## src/rtl/warmup_toy_pkg.sv

```systemverilog
// Shared types and helpers for the warm-up-locked toy datapath.
package warmup_toy_pkg;

    // Operation encodings carried on the 2-bit op input.
    typedef enum logic [1:0] {
        OP_LOAD = 2'b00,
        OP_ADD  = 2'b01,
        OP_XOR  = 2'b10,
        OP_OUT  = 2'b11
    } op_t;

    // Upper bounds for the key vector and the warm-up step counter.
    localparam int MAX_KEY_BITS = 1024;
    localparam int STEP_W       = 8;

    // Lock state: warm-up step index plus the absorbing functional flag.
    typedef struct packed {
        logic              func;
        logic [STEP_W-1:0] step;
    } lock_state_t;

    localparam lock_state_t LOCK_RESET = '{func: 1'b0, step: '0};

    // Extracts key word idx (word_w bits each, word 0 in the LSBs), zero-extended.
    function automatic logic [MAX_KEY_BITS-1:0] key_word(
        input logic [MAX_KEY_BITS-1:0] key,
        input int unsigned             idx,
        input int unsigned             word_w
    );
        return (key >> (idx * word_w)) &
               ((MAX_KEY_BITS'(1) << word_w) - MAX_KEY_BITS'(1));
    endfunction

endpackage

```

## src/rtl/warmup_key_checker.sv

```systemverilog
// Warm-up step counter: walks the key sequence and flags completion in done.
module warmup_key_checker
    import warmup_toy_pkg::*;
#(
    parameter int                          DW      = 8,
    parameter int                          KEY_LEN = 4,
    parameter logic [KEY_LEN*(DW+2)-1:0]   KEY     = {10'h2A5, 10'h15A, 10'h3C3, 10'h0F0}
) (
    input  logic          clk,
    input  logic          rst,
    input  logic [1:0]    op,
    input  logic [DW-1:0] datain,
    output logic          done
);

    localparam int WW = DW + 2;
    localparam int KB = KEY_LEN * WW;

    lock_state_t             r_state;
    lock_state_t             w_state_next;
    logic [MAX_KEY_BITS-1:0] w_key_ext;
    logic [MAX_KEY_BITS-1:0] w_sample_ext;
    logic                    w_hit_step;
    logic                    w_hit_first;

    assign w_key_ext    = {{(MAX_KEY_BITS-KB){1'b0}}, KEY};
    assign w_sample_ext = {{(MAX_KEY_BITS-WW){1'b0}}, op, datain};
    assign w_hit_step   = (key_word(w_key_ext, 32'(r_state.step), WW) == w_sample_ext);
    assign w_hit_first  = (key_word(w_key_ext, 0, WW) == w_sample_ext);
    assign done         = r_state.func;

    // State register.
    // NOTE: sequential state uses <= so every flop samples pre-edge values together.
    always_ff @(posedge clk or negedge rst) begin
        if (!rst) begin
            r_state <= LOCK_RESET;
        end else begin
            r_state <= w_state_next;
        end
    end

    // Next-state: advance on a match, fall back to step 1 or 0 on a miss, FUNC absorbs.
    // NOTE: default assigned first so no path through this block can infer a latch.
    always_comb begin
        w_state_next = r_state;
        if (!r_state.func) begin
            if (w_hit_step) begin
                if (r_state.step == STEP_W'(KEY_LEN - 1)) begin
                    w_state_next.func = 1'b1;
                    w_state_next.step = '0;
                end else begin
                    w_state_next.step = r_state.step + STEP_W'(1);
                end
            end else if (w_hit_first) begin
                w_state_next.step = STEP_W'(1);
            end else begin
                w_state_next.step = '0;
            end
        end
    end

endmodule

```

## src/rtl/warmup_locked_toy.sv

```systemverilog
// Toy accumulator datapath that stays inert until the warm-up key has been applied.
module warmup_locked_toy
    import warmup_toy_pkg::*;
#(
    parameter int                          DW      = 8,
    parameter int                          KEY_LEN = 4,
    parameter logic [KEY_LEN*(DW+2)-1:0]   KEY     = {10'h2A5, 10'h15A, 10'h3C3, 10'h0F0},
    parameter bit                          SAT_ADD = 1'b0
) (
    input  logic          clk,
    input  logic          rst,
    input  logic [DW-1:0] datain,
    input  logic [1:0]    op,
    output logic [DW-1:0] dataout,
    output logic          valid,
    output logic          unlocked
);

    logic [DW-1:0] r_acc;
    logic [DW-1:0] r_dataout;
    logic          r_valid;
    logic          w_unlocked;
    logic [DW:0]   w_sum;
    logic [DW-1:0] w_add;

    warmup_key_checker #(
        .DW      (DW),
        .KEY_LEN (KEY_LEN),
        .KEY     (KEY)
    ) u_key_checker (
        .clk    (clk),
        .rst    (rst),
        .op     (op),
        .datain (datain),
        .done   (w_unlocked)
    );

    // Carry-out of the add selects the clamp when saturation is enabled.
    assign w_sum = {1'b0, r_acc} + {1'b0, datain};
    assign w_add = (SAT_ADD && w_sum[DW]) ? {DW{1'b1}} : w_sum[DW-1:0];

    // Functional datapath: only runs once the key checker reports done.
    always_ff @(posedge clk or negedge rst) begin
        if (!rst) begin
            r_acc     <= '0;
            r_dataout <= '0;
            r_valid   <= 1'b0;
        end else begin
            r_valid <= 1'b0;
            if (w_unlocked) begin
                unique case (op_t'(op))
                    OP_LOAD: r_acc <= datain;
                    OP_ADD:  r_acc <= w_add;
                    OP_XOR:  r_acc <= r_acc ^ datain;
                    OP_OUT: begin
                        r_dataout <= r_acc;
                        r_valid   <= 1'b1;
                    end
                endcase
            end
        end
    end

    assign dataout  = r_dataout;
    assign valid    = r_valid;
    assign unlocked = w_unlocked;

endmodule
```

## config.mk

```make
export PLATFORM = asap7
export DESIGN_NAME = warmup_locked_toy
export DESIGN_NICKNAME = d
export VERILOG_FILES = /design/src/rtl/warmup_toy_pkg.sv /design/src/rtl/warmup_key_checker.sv /design/src/rtl/warmup_locked_toy.sv
export SDC_FILE = /design/constraint.sdc
export NUM_CORES = 1
export LEC_CHECK = 0
export ABC_CLOCK_PERIOD_IN_PS = 400
export BUFFER_PORTS_ARGS = -buffer_cell BUFx2_ASAP7_75t_R
export CAP_MARGIN = 20
export CORE_ASPECT_RATIO = 1.75
export CORE_MARGIN = 1
export CORE_UTILIZATION = 50
export CORNER = TC
export CTS_CLUSTER_SIZE = 12
export DETAILED_ROUTE_END_ITERATION = 16
export PLACE_DENSITY = 0.71
export SYNTH_ARGS = -nofsm -noshare
export SYNTH_HDL_FRONTEND = slang
export SYNTH_SLANG_ARGS = --single-unit
```

## constraint.sdc

```tcl
# times in ps, capacitances in fF
create_clock -name clk -period 400 [get_ports clk]
set_input_delay 100 -clock clk [delete_from_list [all_inputs] [get_ports clk]]
set_output_delay 100 -clock clk [all_outputs]
set_load 1 [all_outputs]
```

==> results.rst, run 1 <==
.. list-table::
   :header-rows: 1

   * - Metric
     - Value
   * - Top flip-flop cell by instance count after synthesis
     - DFFASRHQNx1
   * - Required arrival time at the worst endpoint
     - 444 ps
   * - Maximum capacitance violations
     - 0
   * - Worst path bufs/invs
     - 0
   * - Final period util
     - 84.8%
   * - H-tree levels
     - 1
   * - Worst Hold Class
     - input port to async pin
   * - YS warnings
     - 1
   * - Critical Path Max Stage Delay
     - 82 ps
   * - Row cnt
     - 37
   * - Worst relative slew slack
     - 65.2%
   * - Area of the die
     - 94.6 um2
   * - Leak Pwr
     - 23.5 nW
   * - Slowest CP cell
     - DFFASRHQNx1
   * - Post-synthesis cell type count
     - 34
   * - Adder-Cell Fraction of Synth Area
     - 0.893%
   * - Launch instance of the worst register-to-register path
     - u_key_checker.r_state[2]$_DFFE_PN0N_
   * - Number of storage elements in the synthesis netlist
     - 26
   * - Die X
     - 7.79 um
   * - Area of the core
     - 57.2 um2
   * - Run status
     - finished clean
   * - Number of diodes added for antenna fixing
     - 0
   * - Post-route clock skew
     - 6.63 ps
   * - Post-layout min period
     - 339 ps
   * - Total clock buffers created by CTS
     - 3
   * - Vias in the first global route
     - 2145
   * - Category of the worst setup path capture point
     - register
   * - Leading cell types by count after synthesis
     - 31 x INVx1, 26 x DFFASRHQNx1, 23 x NAND2x1
   * - Worst Tran Pin Value
     - 111 ps
   * - Half-perimeter wire length of the detailed placement result
     - 470 um
   * - Critical path, cell by cell
     - AND4x2, AND2x4, AND4x1, OAI22x1, AO221x1, NAND2x1, AND3x1
   * - Initial drt markers
     - 63
   * - Clock network latency to the later pin of the worst-skew pair
     - 55 ps
   * - Post-detailed-route DRC marker count
     - 0
   * - Family of cells with the greatest summed delay on the critical path
     - simple AND/OR/NAND/NOR gates
   * - Iteration count of the initial detailed-routing pass
     - 4
   * - Die outline height
     - 12.1 um
   * - Startpoint type of the worst setup path
     - register
   * - Quantity of I/O buffers inserted on ports
     - 21
   * - Simple-gate portion of the synthesized area
     - 29.1%
   * - Post-CTS Hold Fix Bufs
     - 0
   * - Number of endpoints failing setup at the final stage
     - 0
   * - Worst Path Class, Setup
     - register to register
   * - Top cell type by total area after synthesis
     - DFFASRHQNx1
   * - Synthesized area per cell
     - 0.126 um2
   * - Design Area, Final
     - 33.7 um2
   * - Reg2Reg Depth
     - 7
   * - Compound-Gate Fraction of Synth Area
     - 23.6%
   * - CTS max path bufs
     - 2
   * - Initial standard-cell utilization of the core
     - 51.4%
   * - Total clock sinks
     - 26
   * - Most frequently used cell type in the post-synthesis netlist
     - INVx1
   * - Critical path peak fanout
     - 6
   * - Total Nets Final
     - 288
   * - Total congestion overflow after global routing
     - 0
   * - Terminus of the critical flop-to-flop path
     - u_key_checker.r_state[6]$_DFFE_PN0N_
   * - Total Routing Usage GR
     - 8.07%
   * - Area share of the largest cell type after synthesis
     - 33.5%
   * - Fraction of synthesized cell area in xor and xnor cells
     - 3.82%
   * - Final WL
     - 592 um
   * - Sequential fraction of the synthesis area
     - 33.5%
   * - Async set-reset flop share out of synthesis
     - 100%
   * - CTS-repair resized insts
     - 0
   * - Wire length of the first global-routing pass
     - 974 um
   * - Number of slew-limit violations in the final report
     - 0
   * - Peak ir drop on the vdd network
     - 0.00308 V
   * - CP Data Arrival Time
     - 383 ps
   * - Pwr/cell area
     - 6430 mW/mm2
   * - Share of final-layout standard cells stronger than drive strength 1
     - 30.5%
   * - Final-layout setup total negative slack
     - 0 ps
   * - Largest net degree at the start of global routing
     - 28
   * - Num ports
     - 22
   * - Via total after detailed routing
     - 2215
   * - Post-synthesis cell area
     - 29.4 um2
   * - CTS tree
     - done
   * - Total count of hold-check failures in the final report
     - 0
   * - Gpl congestion
     - 0.543
   * - Clock slew seen by the registers of the worst setup and hold paths
     - 49 ps
   * - Max Freq
     - 2.95 GHz
   * - Post-DRT Antenna Nets
     - 0
   * - Average wire length per cell after detail routing
     - 1.70 um
   * - Area growth from synthesis to layout
     - 14.6%
   * - Total placed instance area
     - 33.4 um2
   * - Routed via count divided by cell count
     - 6.35
   * - Cell chosen for the clock root
     - BUFx2
   * - Setup repair after global routing missed its margin
     - false
   * - Mapped Cells
     - 234
   * - R2R setup slack
     - 61 ps
   * - Number of buffers inserted to repair setup after CTS
     - 0
   * - Most area-consuming cells after synthesis
     - DFFASRHQNx1 34%, NAND2x1 6.8%, OA21x2 6.3%
   * - Dominant combinational cell family by area after synthesis
     - simple AND/OR/NAND/NOR gates
[layer usage]
metal,routed length [um],GRT usage (%)
M5,21,3.05
M4,31,1.39
M2,187,14.3
M3,351,19.7
M6,0,0
M7,0,0
[power breakdown]
group,switching (W),leakage [nW],internal [W]
registers,0.00000843,4.55,0.0000787
clock network,0.0000246,0.281,0.00000891
logic,0.0000483,18.6,0.0000477
[stage by stage]
step / setup slack, ps / total power [W] / utilization [%] / hold WS, ps / std cells
after floorplan: 62.2 / 0.000167 / - / 70.1 / 259
after global placement: 29.1 / 0.000185 / 58.4 / 72.3 / 345
after detailed placement: 27.7 / 0.000186 / 58.4 / 72.2 / 345
after CTS: 61.1 / 0.000218 / 58.9 / 57.1 / 349
after global routing: 50.3 / 0.000225 / 58.9 / 54.6 / 349
final: 60.7 / 0.000217 / 58.9 / 55.0 / 349
[area by class of cell]
class / count / area, um2
sequential: 26 / 9.86
multi-input combinational: 162 / 16.9
tie: 26 / 1.14
tap: 74 / 2.16
inverter: 31 / 1.36
clock inverter: 1 / 0.0729
timing repair buffer: 26 / 2.03
fill: 341 / 23.5
clock buffer: 3 / 0.219
[cells by family (layout without fill, tap and decap cells)]
group	Yosys count	count (layout)
DFF	26	26
AOI/OAI and AO/OA	61	61
adders and majority gates	2	2
other	1	26
buffers and inverters	45	61
xor gates and xnor gates	7	7
and+or+nand+nor	92	92
[worst register-to-register path: cells and delay by family (launching register included)]
| kind | cells | stage delay [ps] |
|---|---|---|
| AND/OR/NAND/NOR | 5 | 178 |
| flip-flops | 1 | 82 |
| AO/OA/AOI/OAI | 2 | 69 |
[state kept, by name, summed over array words and instances, names as in the netlist]
name and flops:
dataout 8, r_acc 8, u_key_checker.done 1, u_key_checker.r_state 8
valid 1
[cell usage in the layout, fill, tap and decap left out, types with 6 or more instances in the layout]
master / instances
AND2x2: 9
AND3x1: 6
AND4x1: 7
AO21x1: 14
AOI21x1: 6
BUFx2: 24
DFFASRHQNx1: 26
INVx1: 31
NAND2x1: 23
NOR2x1: 7
OA211x2: 6
OA21x2: 18
OR3x1: 21
OR4x1: 8
TIEHIx1: 26
[worst max-delay path by stage]
stage | from | endpoint | slack [ps] | cells after the start
floorplan | datain[5] | u_key_checker.r_state[0]$_DFFE_PN0N_ | 62 | 9
global placement | datain[5] | u_key_checker.r_state[6]$_DFFE_PN0N_ | 29 | 8
detailed placement | datain[5] | u_key_checker.r_state[6]$_DFFE_PN0N_ | 28 | 8
CTS | u_key_checker.r_state[5]$_DFFE_PN0N_ | u_key_checker.r_state[6]$_DFFE_PN0N_ | 61 | 7
global route | u_key_checker.r_state[2]$_DFFE_PN0N_ | u_key_checker.r_state[6]$_DFFE_PN0N_ | 50 | 7
finish | u_key_checker.r_state[2]$_DFFE_PN0N_ | u_key_checker.r_state[6]$_DFFE_PN0N_ | 61 | 7
Power figures use the tool's default switching activity.
==> inputs of run 2 (changes only) <==
--- a/config.mk
+++ b/config.mk
@@ -5,7 +5,7 @@
 export SDC_FILE = /design/constraint.sdc
 export NUM_CORES = 1
 export LEC_CHECK = 0
-export ABC_CLOCK_PERIOD_IN_PS = 400
+export ABC_CLOCK_PERIOD_IN_PS = 300
 export BUFFER_PORTS_ARGS = -buffer_cell BUFx2_ASAP7_75t_R
 export CAP_MARGIN = 20
 export CORE_ASPECT_RATIO = 1.75
@@ -14,7 +14,7 @@
 export CORNER = TC
 export CTS_CLUSTER_SIZE = 12
 export DETAILED_ROUTE_END_ITERATION = 16
-export PLACE_DENSITY = 0.71
+export PLACE_DENSITY = 0.74
 export SYNTH_ARGS = -nofsm -noshare
 export SYNTH_HDL_FRONTEND = slang
 export SYNTH_SLANG_ARGS = --single-unit
==> constraint.sdc (replaced) <==
# times in ps, capacitances in fF
create_clock -name clk -period 300 [get_ports clk]
set_input_delay 75 -clock clk [delete_from_list [all_inputs] [get_ports clk]]
set_output_delay 75 -clock clk [all_outputs]
set_load 1 [all_outputs]
==> run 2 against run 1 <==
Compared with the run above:
- the flow now finishes with violations (setup timing)
- sequential share of layout area down 2.7 points
- first-iteration DRC count decreased by 35%
- non-clock buffer count grew 37
- global-route usage grew 0.31 points
- sequential cell count stayed put
- clock-buffer cell count did not move
- critical path depth is the same
- critical endpoint is now u_key_checker.r_state[0]$_DFFE_PN0N_
- largest power group unchanged
==> results.rst, run 2 (synthesis results as in run 1) <==
.. list-table::
   :header-rows: 1

   * - Metric
     - Value
   * - Violations in the final reports
     - setup timing
   * - Worst path bufs/invs
     - 0 (unchanged)
   * - Area of the core
     - 57.2 um2 (unchanged)
   * - Total Routing Usage GR
     - 8.38% (+0.31 points)
   * - Vias in the first global route
     - 2346 (+9.4%)
   * - Post-route clock skew
     - 4.65 ps (-1.98 ps)
   * - Average wire length per cell after detail routing
     - 1.60 um (-5.5%)
   * - Total clock buffers created by CTS
     - 3 (unchanged)
   * - Routed via count divided by cell count
     - 6.11 (-3.7%)
   * - Clk pwr share
     - 14.8% (-0.7 points)
   * - Worst Tran Pin Value
     - 114 ps (+2.49 ps)
   * - Launch instance of the worst register-to-register path
     - u_key_checker.r_state[1]$_DFFE_PN0N_
   * - FILL cells
     - 333 (-2.3%)
   * - Beginning of the critical path
     - u_key_checker.r_state[1]$_DFFE_PN0N_
   * - Initial standard-cell utilization of the core
     - 51.4% (unchanged)
   * - Setup repair after global routing missed its margin
     - true
   * - Clock slew seen by the registers of the worst setup and hold paths
     - 46 ps (-2 ps)
   * - Startpoint type of the worst setup path
     - register
   * - Area of the die
     - 94.6 um2 (unchanged)
   * - Quantity of I/O buffers inserted on ports
     - 21 (unchanged)
   * - Leading cell type in the layout, fill and taps excluded
     - BUFx3
   * - Sw Pwr
     - 0.000111 W (+37%)
   * - Post-DRT Antenna Nets
     - 0 (unchanged)
   * - Maximum capacitance violations
     - 0 (unchanged)
   * - Number of endpoints failing setup at the final stage
     - 6 (+6)
   * - Iteration count of the initial detailed-routing pass
     - 4 (unchanged)
   * - Slowest CP cell
     - DFFASRHQNx1
   * - Critical path, cell by cell
     - OR3x1, OA21x2, OA21x2, OR3x1, AO221x2, OR3x1, OA211x2
   * - Final core utilization
     - 65.0% (+6.1 points)
   * - Largest net degree at the start of global routing
     - 28 (unchanged)
   * - Worst relative slew slack
     - 64.4% (-0.78 points)
   * - Leak Pwr
     - 29.9 nW (+28%)
   * - Critical path peak fanout
     - 6 (unchanged)
   * - Die X
     - 7.79 um (unchanged)
   * - Peak ir drop on the vdd network
     - 0.00412 V (+34%)
   * - Critical Path Max Stage Delay
     - 88 ps (+6 ps)
   * - Net Sw Frac
     - 37.1% (-0.51 points)
   * - Final worst hold slack
     - 30.6 ps (-24.3 ps)
   * - CTS max path bufs
     - 2 (unchanged)
   * - Number of slew-limit violations in the final report
     - 0 (unchanged)
   * - Wire length of the first global-routing pass
     - 1.02 mm (+4.2%)
   * - Pwr/cell area
     - 8100 mW/mm2 (+26%)
   * - Internal power component
     - 0.000189 W (+40%)
   * - Max Freq
     - 3.21 GHz (+8.9%)
   * - Category of the worst setup path capture point
     - register
   * - Gpl congestion
     - 0.529 (-2.5%)
   * - Most common cell type on the critical path
     - OR3x1
   * - Run status
     - complete, but fails checks
   * - Worst Path Class, Setup
     - register to register
   * - Total count of hold-check failures in the final report
     - 0 (unchanged)
   * - Post-route worst setup slack
     - -11.6 ps (-72.3 ps)
   * - Share of final-layout standard cells stronger than drive strength 1
     - 40.4% (+9.8 points)
   * - Half-perimeter wire length of the detailed placement result
     - 494 um (+5.2%)
   * - Post-layout min period
     - 312 ps (-27.7 ps)
   * - Initial drt markers
     - 41 (-35%)
   * - Total Nets Final
     - 325 (+13%)
   * - Proportion of power drawn by flip-flops and latches
     - 38.1% (-2.1 points)
   * - Total clock sinks
     - 26 (unchanged)
   * - CP Data Arrival Time
     - 363 ps (-21 ps)
   * - Cell chosen for the clock root
     - BUFx2
   * - Via total after detailed routing
     - 2359 (+6.5%)
   * - Post-detailed-route DRC marker count
     - 0 (unchanged)
   * - Final WL
     - 619 um (+4.6%)
   * - Num ports
     - 22 (unchanged)
   * - Number of diodes added for antenna fixing
     - 0 (unchanged)
   * - Worst Hold Class
     - input port to async pin
   * - CTS tree
     - done
   * - Total congestion overflow after global routing
     - 0 (unchanged)
   * - Family of cells with the greatest summed delay on the critical path
     - compound AO/OA/AOI/OAI gates
   * - Clock network latency to the later pin of the worst-skew pair
     - 52 ps (-3 ps)
   * - Required arrival time at the worst endpoint
     - 351 ps (-93 ps)
   * - R2R setup slack
     - -12 ps (-72 ps)
   * - Die outline height
     - 12.1 um (unchanged)
   * - Row cnt
     - 37 (unchanged)
   * - Most frequent cells in the layout
     - 39 x BUFx3, 28 x INVx1, 26 x DFFASRHQNx1, 26 x TIEHIx1, 24 x BUFx2
   * - Area growth from synthesis to layout
     - 26.5%
   * - Combinational share of power
     - 47.1% (+2.8 points)
   * - H-tree levels
     - 1 (unchanged)
   * - Post-CTS Hold Fix Bufs
     - 0 (unchanged)
   * - Final period util
     - 104% (+19 points)
==> run 2: cell types whose count changed in the layout (fill, tap and decap cells not counted), sizes merged <==
| cell | change |
|---|---|
| BUF | +37 |
==> run 2: per-stage QoR <==
stage | instance area [um2] | cells | setup WS, ps | TNS [ps] | power, W
after floorplan | 30.8 | 259 | -8.73 | -20.6 | 0.000224
after global placement | 36.2 | 377 | -15.7 | -112 | 0.000256
after detailed placement | 36.2 | 377 | -17.3 | -125 | 0.000258
after CTS | 36.9 | 383 | -9.22 | -30.1 | 0.000302
after global routing | 37.1 | 386 | -15.2 | -89.3 | 0.000312
final | 37.1 | 386 | -11.6 | -36.4 | 0.000301
==> run 2: repair_timing <==
action / CTS / global route
endpoints found under the hold margin: 0 / 0
resized for setup: 6 / 2
pin swaps: 10 / 8
setup buffers: 2 / 3
endpoints found under the setup margin: 11 / 12
==> run 2: cell type report <==
cell class	instances	area, um2	area share (%)
clock inverter	1	0.0729	0.196
timing repair buffer	63	5.38	14.5
sequential	26	9.86	26.5
multi-input combinational	162	16.9	45.6
tie	26	1.14	3.06
tap	74	2.16	5.81
inverter	31	1.40	3.77
clock buffer	3	0.219	0.589
==> run 2: path summary, 6_finish.rpt <==
path | endpoint | depth (start not counted)
setup / recovery | u_key_checker.r_state[0]$_DFFE_PN0N_ | 7
hold / removal | r_acc[1]$_DFFE_PN0P_ | 1
setup reg to reg | u_key_checker.r_state[0]$_DFFE_PN0N_ | 7
hold reg to reg | dataout[0]$_DFFE_PN0P_ | 2
max in group asynchronous | u_key_checker.r_state[1]$_DFFE_PN0N_ | 1
min in group clk | r_acc[6]$_DFFE_PN0P_ | 3
==> run 2: worst register-to-register path: cells and delay by family, from the launching register on <==
kind	cells	stage delay [ps]
DFF	1	88
AOI/OAI and AO/OA	4	124
and+or+nand+nor	3	98
==> run 2: per-layer routing <==
layer	global-route usage (%)	up-vias	wire (um)
M1	-	945	-
M2	14.0	1296	179
M3	21.9	98	383
M4	1.26	20	38
M5	2.27	0	17
M6	0	0	0
M7	0	-	0
==> run 2: power by group through the flow <==
stage                     registers (W)  clock network [W]  logic (W)
after CTS                      0.000115          0.0000457   0.000142
after detailed placement       0.000118                  0   0.000140
after global routing           0.000116          0.0000481   0.000149
after floorplan                0.000118                  0   0.000106
final                          0.000114          0.0000446   0.000142
after global placement         0.000118                  0   0.000138
==> inputs of run 3 (changes only) <==
--- a/config.mk
+++ b/config.mk
@@ -8,7 +8,6 @@
 export ABC_CLOCK_PERIOD_IN_PS = 300
 export BUFFER_PORTS_ARGS = -buffer_cell BUFx2_ASAP7_75t_R
 export CAP_MARGIN = 20
-export CORE_ASPECT_RATIO = 1.75
 export CORE_MARGIN = 1
 export CORE_UTILIZATION = 50
 export CORNER = TC
==> run 3 against run 2 <==
Compared with the run above:
- the run still ends with setup timing unresolved
- final area up 2.9%
- via count up 4.2%
- non-clock buffer count rose by 16
- combinational power increased by 6%
- critical path type unchanged
==> results.rst, run 3 (synthesis results as in run 1) <==
.. list-table::
   :header-rows: 1

   * - Metric
     - Value
   * - Run status
     - complete, but fails checks
   * - Violations in the final reports
     - setup timing
   * - Via total after detailed routing
     - 2459 (+4.2%)
   * - H-tree levels
     - 1 (unchanged)
   * - Total clock sinks
     - 26 (unchanged)
   * - PnR Total Power
     - 0.000319 W (+6.1%)
   * - Average wire length per cell after detail routing
     - 1.53 um (-4.7%)
   * - FILL cells
     - 335 (+0.60%)
   * - Setup repair after global routing missed its margin
     - true
   * - Largest net degree at the start of global routing
     - 28 (unchanged)
   * - Quantity of I/O buffers inserted on ports
     - 21 (unchanged)
   * - Clock slew seen by the registers of the worst setup and hold paths
     - 46 ps (about the same)
   * - Critical path peak fanout
     - 5 (-1)
   * - Num ports
     - 22 (unchanged)
   * - Gpl congestion
     - 0.564 (+6.6%)
   * - Routed via count divided by cell count
     - 6.40 (+4.8%)
   * - Post-route clock skew
     - 3.96 ps (-0.682 ps)
   * - Area growth from synthesis to layout
     - 30.1%
   * - Leading cell type in the layout, fill and taps excluded
     - BUFx3
   * - Category of the worst setup path capture point
     - register
   * - Leak Pwr
     - 32.4 nW (+8.3%)
   * - Cell chosen for the clock root
     - BUFx2
   * - Total placed instance area
     - 36.6 um2 (+1.2%)
   * - Worst Tran Pin Value
     - 114 ps (-0.396 ps)
   * - Total Routing Usage GR
     - 8.14% (-0.24 points)
   * - Iteration count of the initial detailed-routing pass
     - 3 (-1)
   * - Half-perimeter wire length of the detailed placement result
     - 457 um (-7.4%)
   * - Area of the core
     - 57.6 um2 (+0.66%)
   * - Post-route worst setup slack
     - -0.900 ps (+10.7 ps)
   * - Share of final-layout standard cells stronger than drive strength 1
     - 43.3% (+2.9 points)
   * - Vias in the first global route
     - 2189 (-6.7%)
   * - Pwr/cell area
     - 8350 mW/mm2 (+3.1%)
   * - Peak ir drop on the vdd network
     - 0.00242 V (-41%)
   * - Most frequent cells in the layout
     - 54 x BUFx3, 29 x INVx1, 26 x DFFASRHQNx1, 26 x TIEHIx1, 24 x BUFx2
   * - Worst Hold Class
     - input port to async pin
   * - CP Data Arrival Time
     - 356 ps (-7 ps)
   * - Clock network latency to the later pin of the worst-skew pair
     - 52 ps (about the same)
   * - Post-layout min period
     - 301 ps (-10.7 ps)
   * - Worst Path Class, Setup
     - register to register
   * - Initial drt markers
     - 64 (+56%)
   * - Required arrival time at the worst endpoint
     - 355 ps (+4 ps)
   * - Total Nets Final
     - 341 (+4.9%)
   * - Number of slew-limit violations in the final report
     - 0 (unchanged)
   * - Final WL
     - 587 um (-5.2%)
   * - CTS max path bufs
     - 2 (unchanged)
   * - Wire length of the first global-routing pass
     - 961 um (-5.3%)
   * - Number of diodes added for antenna fixing
     - 0 (unchanged)
   * - Total count of hold-check failures in the final report
     - 0 (unchanged)
   * - Design Area, Final
     - 38.2 um2 (+2.9%)
   * - Row cnt
     - 28 (-24%)
   * - Total congestion overflow after global routing
     - 0 (unchanged)
   * - Post-detailed-route DRC marker count
     - 0 (unchanged)
   * - Max Freq
     - 3.32 GHz (+3.6%)
   * - Initial standard-cell utilization of the core
     - 51.0% (-0.34 points)
   * - Maximum capacitance violations
     - 0 (unchanged)
   * - Area of the die
     - 93.4 um2 (-1.3%)
   * - Post-DRT Antenna Nets
     - 0 (unchanged)
   * - Die X
     - 9.67 um (+24%)
   * - Final period util
     - 100% (-3.6 points)
   * - Final core utilization
     - 66.4% (+1.4 points)
   * - Die outline height
     - 9.67 um (-20%)
   * - Total clock buffers created by CTS
     - 3 (unchanged)
   * - Startpoint type of the worst setup path
     - register
   * - Number of endpoints failing setup at the final stage
     - 3 (-3)
   * - Worst relative slew slack
     - 64.5% (+0.12 points)
   * - CTS tree
     - done
[run 3: cell count changes in the layout (fill, tap and decap cells not counted), sizes merged]
cell	change
BUF	+17
INV	-1
[run 3: what timing repair did]
action | 4_1_cts | 5_1_grt
resized for setup | 7 | 1
pin swaps | 11 | 13
hold buffers | 0 | 0
setup buffers | 3 | 7
setup endpoints to repair | 11 | 12
[run 3: final cells by class]
class	count	area (um2)	share of cell area, %
Multi-Input combinational cell	162	17.0	44.4
Sequential cell	26	9.86	25.8
Clock buffer	4	0.394	1.03
Inverter	31	1.39	3.62
Timing Repair Buffer	79	6.84	17.9
Tie cell	26	1.14	2.97
Tap cell	56	1.63	4.27
[run 3: worst paths after layout]
check / startpoint / end / slack, ps / cells after the start
worst max-delay path: u_key_checker.r_state[5]$_DFFE_PN0N_ / u_key_checker.r_state[0]$_DFFE_PN0N_ / -0.9 / 7
worst min-delay path: rst / u_key_checker.r_state[4]$_DFFE_PN0N_ / 32 / 1
worst max register to register: u_key_checker.r_state[5]$_DFFE_PN0N_ / u_key_checker.r_state[0]$_DFFE_PN0N_ / -0.9 / 7
worst min register to register: dataout[2]$_DFFE_PN0P_ / dataout[2]$_DFFE_PN0P_ / 69 / 2
max in group asynchronous: rst / u_key_checker.r_state[2]$_DFFE_PN0N_ / 240 / 1
min in group clk: datain[6] / r_acc[6]$_DFFE_PN0P_ / 66 / 3
[run 3: power breakdown]
part / internal (W) / switching (W)
logic: 0.0000807 / 0.0000699
registers: 0.000105 / 0.00000942
clock network: 0.0000216 / 0.0000327
total: 0.000207 / 0.000112
[run 3: through the flow]
step                      hold slack [ps]  setup TNS [ps]  std cells  setup slack [ps]
after detailed placement             72.2            -181        370             -27.8
final                                32.0           -1.72        384            -0.900
after global placement               72.2            -143        370             -19.5
after CTS                            34.7           -6.14        377             -3.64
after global routing                 34.0           -43.6        384             -8.22
after floorplan                      53.8           -20.6        259             -8.73
[run 3: metal layers]
layer,wire [um],global-route usage (%),vias up
M2,228,18.8,1344
M3,289,16.4,127
M7,0,0,-
M4,55,2.04,11
M6,0,0,0
M5,14,2.32,0
M1,-,-,977
[run 3: critical path, stage by stage (launching register included)]
cell and delay, ps:
DFFASRHQNx1 69, AND4x2 44, AND2x4 25, AND4x1 34, OAI22x1 13, AO221x2 50, OR3x1 32, OA211x2 35
